--- src/rtl/alu_pipe_unit.sv ---
// alu_pipe_unit: two-stage valid/ready pipelined ALU with carry/zero flags
// and an accumulate mode.
//   S1 registers the operand beat (a, b, opcode).
//   S2 computes from S1 and registers result, carry and zero.
// Optional build macro: ALU_SATURATE_EN -- ADD/ACC clamp to all-ones on
// overflow and SUB clamps to zero on borrow (carry still reports the event).
module alu_pipe_unit #(
  parameter int WIDTH = 8
) (
  input  logic             clock,
  input  logic             reset,
  input  logic             io_in_valid,
  output logic             io_in_ready,
  input  logic [WIDTH-1:0] io_a,
  input  logic [WIDTH-1:0] io_b,
  input  logic [2:0]       io_opcode,
  input  logic             io_acc_clear,
  output logic             io_out_valid,
  input  logic             io_out_ready,
  output logic [WIDTH-1:0] io_out,
  output logic             io_carry,
  output logic             io_zero,
  output logic [WIDTH-1:0] io_acc
);

  typedef enum logic [2:0] {
    OP_ADD   = 3'b000,
    OP_SUB   = 3'b001,
    OP_PASSA = 3'b010,
    OP_PASSB = 3'b011,
    OP_AND   = 3'b100,
    OP_OR    = 3'b101,
    OP_XOR   = 3'b110,
    OP_ACC   = 3'b111
  } op_e;

  // S1 operand register
  logic             s1_valid_q;
  logic [WIDTH-1:0] s1_a_q;
  logic [WIDTH-1:0] s1_b_q;
  op_e              s1_op_q;

  // S2 result register
  logic             s2_valid_q;
  logic [WIDTH-1:0] out_q;
  logic             carry_q;
  logic             zero_q;

  logic [WIDTH-1:0] acc_q;

  // Combinational datapath
  logic             s2_load;
  logic             in_accept;
  logic [WIDTH-1:0] acc_opnd;
  logic [WIDTH:0]   sum_w;
  logic [WIDTH-1:0] res_d;
  logic             carry_d;

  // S2 accepts a beat when it is empty or its current beat is being consumed.
  assign s2_load     = s1_valid_q && (!s2_valid_q || io_out_ready);
  assign io_in_ready = !s1_valid_q || s2_load;
  assign in_accept   = io_in_valid && io_in_ready;

  // A clear in the same cycle as an ACC load makes that beat see a zero accumulator.
  assign acc_opnd = io_acc_clear ? '0 : acc_q;

  // ALU: unsigned WIDTH+1 arithmetic, carry/borrow in the top bit.
  always_comb begin
    // NOTE: every always_comb output gets a default first so no path can infer a latch.
    sum_w   = '0;
    res_d   = '0;
    carry_d = 1'b0;
    case (s1_op_q)
      OP_ADD: begin
        sum_w   = {1'b0, s1_a_q} + {1'b0, s1_b_q};
        carry_d = sum_w[WIDTH];
        res_d   = sum_w[WIDTH-1:0];
`ifdef ALU_SATURATE_EN
        if (carry_d) res_d = '1;
`endif
      end
      OP_SUB: begin
        // The top bit of the extended difference is set exactly when a < b.
        sum_w   = {1'b0, s1_a_q} - {1'b0, s1_b_q};
        carry_d = sum_w[WIDTH];
        res_d   = sum_w[WIDTH-1:0];
`ifdef ALU_SATURATE_EN
        if (carry_d) res_d = '0;
`endif
      end
      OP_PASSA: res_d = s1_a_q;
      OP_PASSB: res_d = s1_b_q;
      OP_AND:   res_d = s1_a_q & s1_b_q;
      OP_OR:    res_d = s1_a_q | s1_b_q;
      OP_XOR:   res_d = s1_a_q ^ s1_b_q;
      OP_ACC: begin
        sum_w   = {1'b0, acc_opnd} + {1'b0, s1_a_q};
        carry_d = sum_w[WIDTH];
        res_d   = sum_w[WIDTH-1:0];
`ifdef ALU_SATURATE_EN
        if (carry_d) res_d = '1;
`endif
      end
      default: res_d = '0;
    endcase
  end

  // S1: capture an accepted beat, or empty once its beat moves into S2.
  always_ff @(posedge clock) begin
    // NOTE: sequential state uses non-blocking assignments so every register samples pre-edge values.
    if (reset) begin
      s1_valid_q <= 1'b0;
      s1_a_q     <= '0;
      s1_b_q     <= '0;
      s1_op_q    <= OP_ADD;
    end else if (in_accept) begin
      s1_valid_q <= 1'b1;
      s1_a_q     <= io_a;
      s1_b_q     <= io_b;
      s1_op_q    <= op_e'(io_opcode);
    end else if (s2_load) begin
      s1_valid_q <= 1'b0;
    end
  end

  // S2: register result and flags; hold them while the consumer stalls.
  always_ff @(posedge clock) begin
    if (reset) begin
      s2_valid_q <= 1'b0;
      out_q      <= '0;
      carry_q    <= 1'b0;
      zero_q     <= 1'b0;
    end else if (s2_load) begin
      s2_valid_q <= 1'b1;
      out_q      <= res_d;
      carry_q    <= carry_d;
      zero_q     <= (res_d == '0);
    end else if (io_out_ready) begin
      s2_valid_q <= 1'b0;
    end
  end

  // Accumulator: takes the (clamped) result of an ACC beat entering S2, else honours clear.
  always_ff @(posedge clock) begin
    if (reset) begin
      acc_q <= '0;
    end else if (s2_load && (s1_op_q == OP_ACC)) begin
      acc_q <= res_d;
    end else if (io_acc_clear) begin
      acc_q <= '0;
    end
  end

  assign io_out_valid = s2_valid_q;
  assign io_out       = out_q;
  assign io_carry     = carry_q;
  assign io_zero      = zero_q;
  assign io_acc       = acc_q;

endmodule

--- config.mk ---
export PLATFORM = asap7
export DESIGN_NAME = alu_pipe_unit
export DESIGN_NICKNAME = d
export VERILOG_FILES = /design/src/rtl/alu_pipe_unit.sv
export SDC_FILE = /design/constraint.sdc
export NUM_CORES = 1
export LEC_CHECK = 0
export CAP_MARGIN = 20
export CELL_PAD_IN_SITES_DETAIL_PLACEMENT = 1
export CELL_PAD_IN_SITES_GLOBAL_PLACEMENT = 2
export CORE_ASPECT_RATIO = 0.6
export CORE_MARGIN = 2
export CORE_UTILIZATION = 37
export CORNER = TC
export CTS_CLUSTER_SIZE = 20
export DETAILED_ROUTE_END_ITERATION = 10
export DONT_BUFFER_PORTS = 1
export GPL_TIMING_DRIVEN = 0
export PLACE_DENSITY = 0.76
export SLEW_MARGIN = 20
export SYNTH_ARGS = -nofsm -noshare
export SYNTH_HDL_FRONTEND = slang
export SYNTH_SLANG_ARGS = --single-unit
--- constraint.sdc ---
# times in ps, capacitances in fF
create_clock -name clock -period 480 [get_ports clock]
set_clock_uncertainty 10 [all_clocks]
set_input_delay 24 -clock clock [delete_from_list [all_inputs] [get_ports clock]]
set_output_delay 24 -clock clock [all_outputs]
set_load 0.5 [all_outputs]
==> metrics.md <==
| Metric | Value |
|---|---|
| Final HPWL DP | `1110 um` |
| Crit path kind | `flip-flop to flip-flop` |
| Final hold viol count | `0` |
| Area share of the largest cell type after synthesis | `22.3%` |
| DIE WIDTH | `19.2 um` |
| Drt pass-1 iters | `4` |
| Drt initial violations | `85` |
| CP startpoint kind | `flip-flop` |
| Dominant synthesized flop cell | `DFFHQNx1` |
| Seq cells post-synth | `39` |
| DR WL M3 | `619 um` |
| Max Cap Viol | `0` |
| Clock buffer depth | `2` |
| FF-to-FF setup slack | `-47 ps` |
| Simple-Gate Fraction of Synth Area | `21.4%` |
| Final count of pins violating max slew | `0` |
| Synthesized area | `51.1 sq um` |
| Area growth, synth to finish | `15.1%` |
| M3 GRT Util | `12.7%` |
| Max Freq | `1.90 GHz` |
| Largest stage delay, worst path | `64 ps` |
| Nets | `530` |
| Largest family of logic cells by synthesized area | `compound AO/OA/AOI/OAI gates` |
| Core area | `134 sq um` |
| Gate power share | `40.5%` |
| DRC | `0` |
| Largest net degree at the start of global routing | `13` |
| WL per Instance | `2.55 um` |
| HP Class | `primary input to flip-flop` |
| Worst path cell trace | `BUFx6f -> OA211x2 -> OA211x2 -> AO221x1 -> MAJx2 -> MAJx2 -> FAx1 -> BUFx3 -> XOR2x2 -> OA211x2 -> OA21x2 -> OA222x2 -> OA21x2 -> OA21x2 -> AO33x2` |
| Failing checks | `setup timing` |
| WHS | `1.56 ps` |
| Period utilization | `110%` |
| Dpl cells | `499` |
| Switching Fraction | `33.3%` |
| Cells after synthesis | `433` |
| Cell-internal power | `196 uW` |
| Die footprint | `251 sq um` |
| Share of cells above drive strength 1 | `52.0%` |
| Number of global-route vias before repair | `4065` |
| Worst EP arrival | `572 ps` |
| Initial Util | `38.1%` |
| Compound-Gate Fraction of Synth Area | `32.3%` |
| DP Worst Slack | `-80.5 ps` |
| Slew margin rel. | `73.4%` |
| Outcome | `finished, violations left` |
| Clock slew at reported path FFs | `26 ps` |
| Site Rows | `33` |
| Cell taking the most area after synthesis | `DFFHQNx1` |
| RSZ-0062 raised after global routing | `true` |
| I/O Pins | `44` |
| GR Util M2 | `18.3%` |
| GRT busiest layer | `M2` |
| Gpl congestion | `0.570` |
| Yosys Warn Count | `1` |
| Ant diodes | `0` |
| Min Clock Period, post-route | `527 ps` |
| Syn nets | `462` |
| Clock sinks | `39` |
| Lkg Pwr | `52.6 nW` |
| Pwr dens | `4980 nW/um^2` |
| M2 wire length | `691 um` |
| Root buffer cell | `BUFx4` |
| XOR/XNOR Fraction of Synth Area | `8.93%` |
| Final core occ | `43.8%` |
| CP endpoint kind | `flip-flop` |
| Post-DRT Antenna Nets | `0` |
| Synth area leaders | `DFFHQNx1, OA211x2, AO21x1, XNOR2x2, NAND2x1` |
| Synth cell types | `39` |
| WP data required | `525 ps` |
| Worst slew pin tran | `85.3 ps` |
| TritonCTS clock tree | `built` |
| M4 Wirelength | `103 um` |
| Remaining Overflow, GRT | `0` |
| Layout Cells excl Fill | `568` |
| Sequential area share after synthesis | `22.3%` |
| Max stage delay cell, worst path | `DFFHQNx1` |
| Ys async rst share | `0%` |
| Post-Syn Area per Cell | `0.118 sq um` |
| M4 Usage GRT | `1.64%` |
| Via density | `7.64` |
| Port Buffers | `0` |
| Adder-cell share of the synthesized area | `5.08%` |
| Clock Power Share | `23.3%` |
| Sequential share of power | `36.2%` |
| VDD IR-drop max | `1.08 mV` |
| GR Util All Layers | `6.95%` |
| Net Switching | `97.5 uW` |
| Via count | `4341` |
| Htree depth | `2` |
| Total CTS buffers | `5` |
| Crit-path max FO | `3` |
| Die H | `13.1 um` |
| Final WS setup | `-46.7 ps` |
| First-pass GRT wire length | `2200 um` |
| Final setup fails | `2` |
| Post-Route WL | `1450 um` |
| Clk Latency, worst-skew pair | `58 ps` |
| Design Power | `293 uW` |
[stage by stage]
stage | area [sq um] | TNS (ps)
after floorplan | 51.2 | -80.0
after global placement | 53.1 | -145
after detailed placement | 53.1 | -148
after CTS | 58.4 | -71.4
after global routing | 58.8 | -102
final | 58.8 | -77.0
[flip-flops by register name, summed over array words and instances, names as in the netlist]
signal and count:
io_out 8, io_acc 8, s1_op_q 3, io_carry 1, io_out_valid 1, s1_valid_q 1
io_zero 1, s1_b_q 8, s1_a_q 8
[cell usage after synthesis, types with 2 or more instances]
cell and count:
DFFHQNx1 39, AND5x1 2, BUFx2 32, OR5x1 3, OA211x2 42, OA33x2 2
XNOR2x1 5, OA22x2 5, INVx1 43, MAJx2 12, NOR2x1 14, OR3x1 23
OAI21x1 5, AO22x1 3, OAI22x1 3, OR2x2 17, AND2x2 17, BUFx3 8
NAND2x1 27, AOI21x1 7, AO21x1 34, OA21x2 23, AND3x1 10, FAx1 5
OR4x1 2, XOR2x2 5, AOI221x1 2, AO221x1 7, AOI211x1 4, XNOR2x2 18
AND4x1 6
[timing repair]
| action | 4_1_cts | 5_1_grt |
|---|---|---|
| pin swaps | 7 | 4 |
| endpoints found under the hold margin | 31 | 5 |
| hold buffers | 44 | 5 |
| setup buffers | 11 | 1 |
| resized for setup | 7 | 0 |
| setup endpoints to repair | 2 | 2 |
[metal layers]
metal  share of wire, %  vias to the layer above
M1                    -                     1641
M2                   48                     2448
M3                   43                      217
M4                  7.1                       35
M5                  2.2                        0
M6                    0                        0
M7                    0                        -
[final timing paths]
kind,startpoint,end,cells after the start
min reg2reg,io_carry,io_carry,1
min,io_b[4],s1_b_q[4],3
max,s1_a_q[0],io_zero,15
max reg2reg,s1_a_q[0],io_zero,15
[power by group through the flow]
stage / Combinational, mW / Clock, mW / Sequential (mW)
final: 0.119 / 0.0682 / 0.106
after global routing: 0.124 / 0.0731 / 0.106
after floorplan: 0.0926 / 0 / 0.110
after global placement: 0.104 / 0 / 0.110
after CTS: 0.117 / 0.0685 / 0.106
after detailed placement: 0.105 / 0 / 0.111
[placed cells by master (no fill, tap or decap), types with 7 or more instances in the layout]
master | netlist | final
NAND2x1 | 27 | 27
AO21x1 | 34 | 34
OR2x2 | 17 | 17
OA211x2 | 42 | 42
BUFx3 | 8 | 18
XNOR2x2 | 18 | 18
OR3x1 | 23 | 23
AOI21x1 | 7 | 7
AO221x1 | 7 | 7
MAJx2 | 12 | 12
DFFHQNx1 | 39 | 36
AND3x1 | 10 | 10
BUFx2 | 32 | 80
NOR2x1 | 14 | 14
AND2x2 | 17 | 17
INVx1 | 43 | 42
OA21x2 | 23 | 23
[final cells by class]
cell class              count  area (sq um)
inverters                  44          1.98
repair buffers             61          4.62
multi-input cells         309          34.6
clock buffers               7         0.831
plain buffers              41          3.37
clock inverters             1        0.0729
well taps                  66          1.92
flip-flops and latches     39          11.4
fillers                   873          75.4
[cells by family (layout without fill, tap and decap cells)]
kind of cell | Yosys count | after routing
adders and majority gates | 17 | 17
xor gates and xnor gates | 28 | 28
DFF | 39 | 39
buffers and inverters | 85 | 154
AOI/OAI and AO/OA | 142 | 142
and+or+nand+nor | 122 | 122
[critical path, delay by kind of cell (launching register included)]
kind                     cells  cell delay (ps)
AO/OA/AOI/OAI                9              272
flip-flops                   1               64
XOR/XNOR                     1               27
buffers and inverters        2               53
adder cells (fa/ha/maj)      3               95
Power figures use the tool's default switching activity.
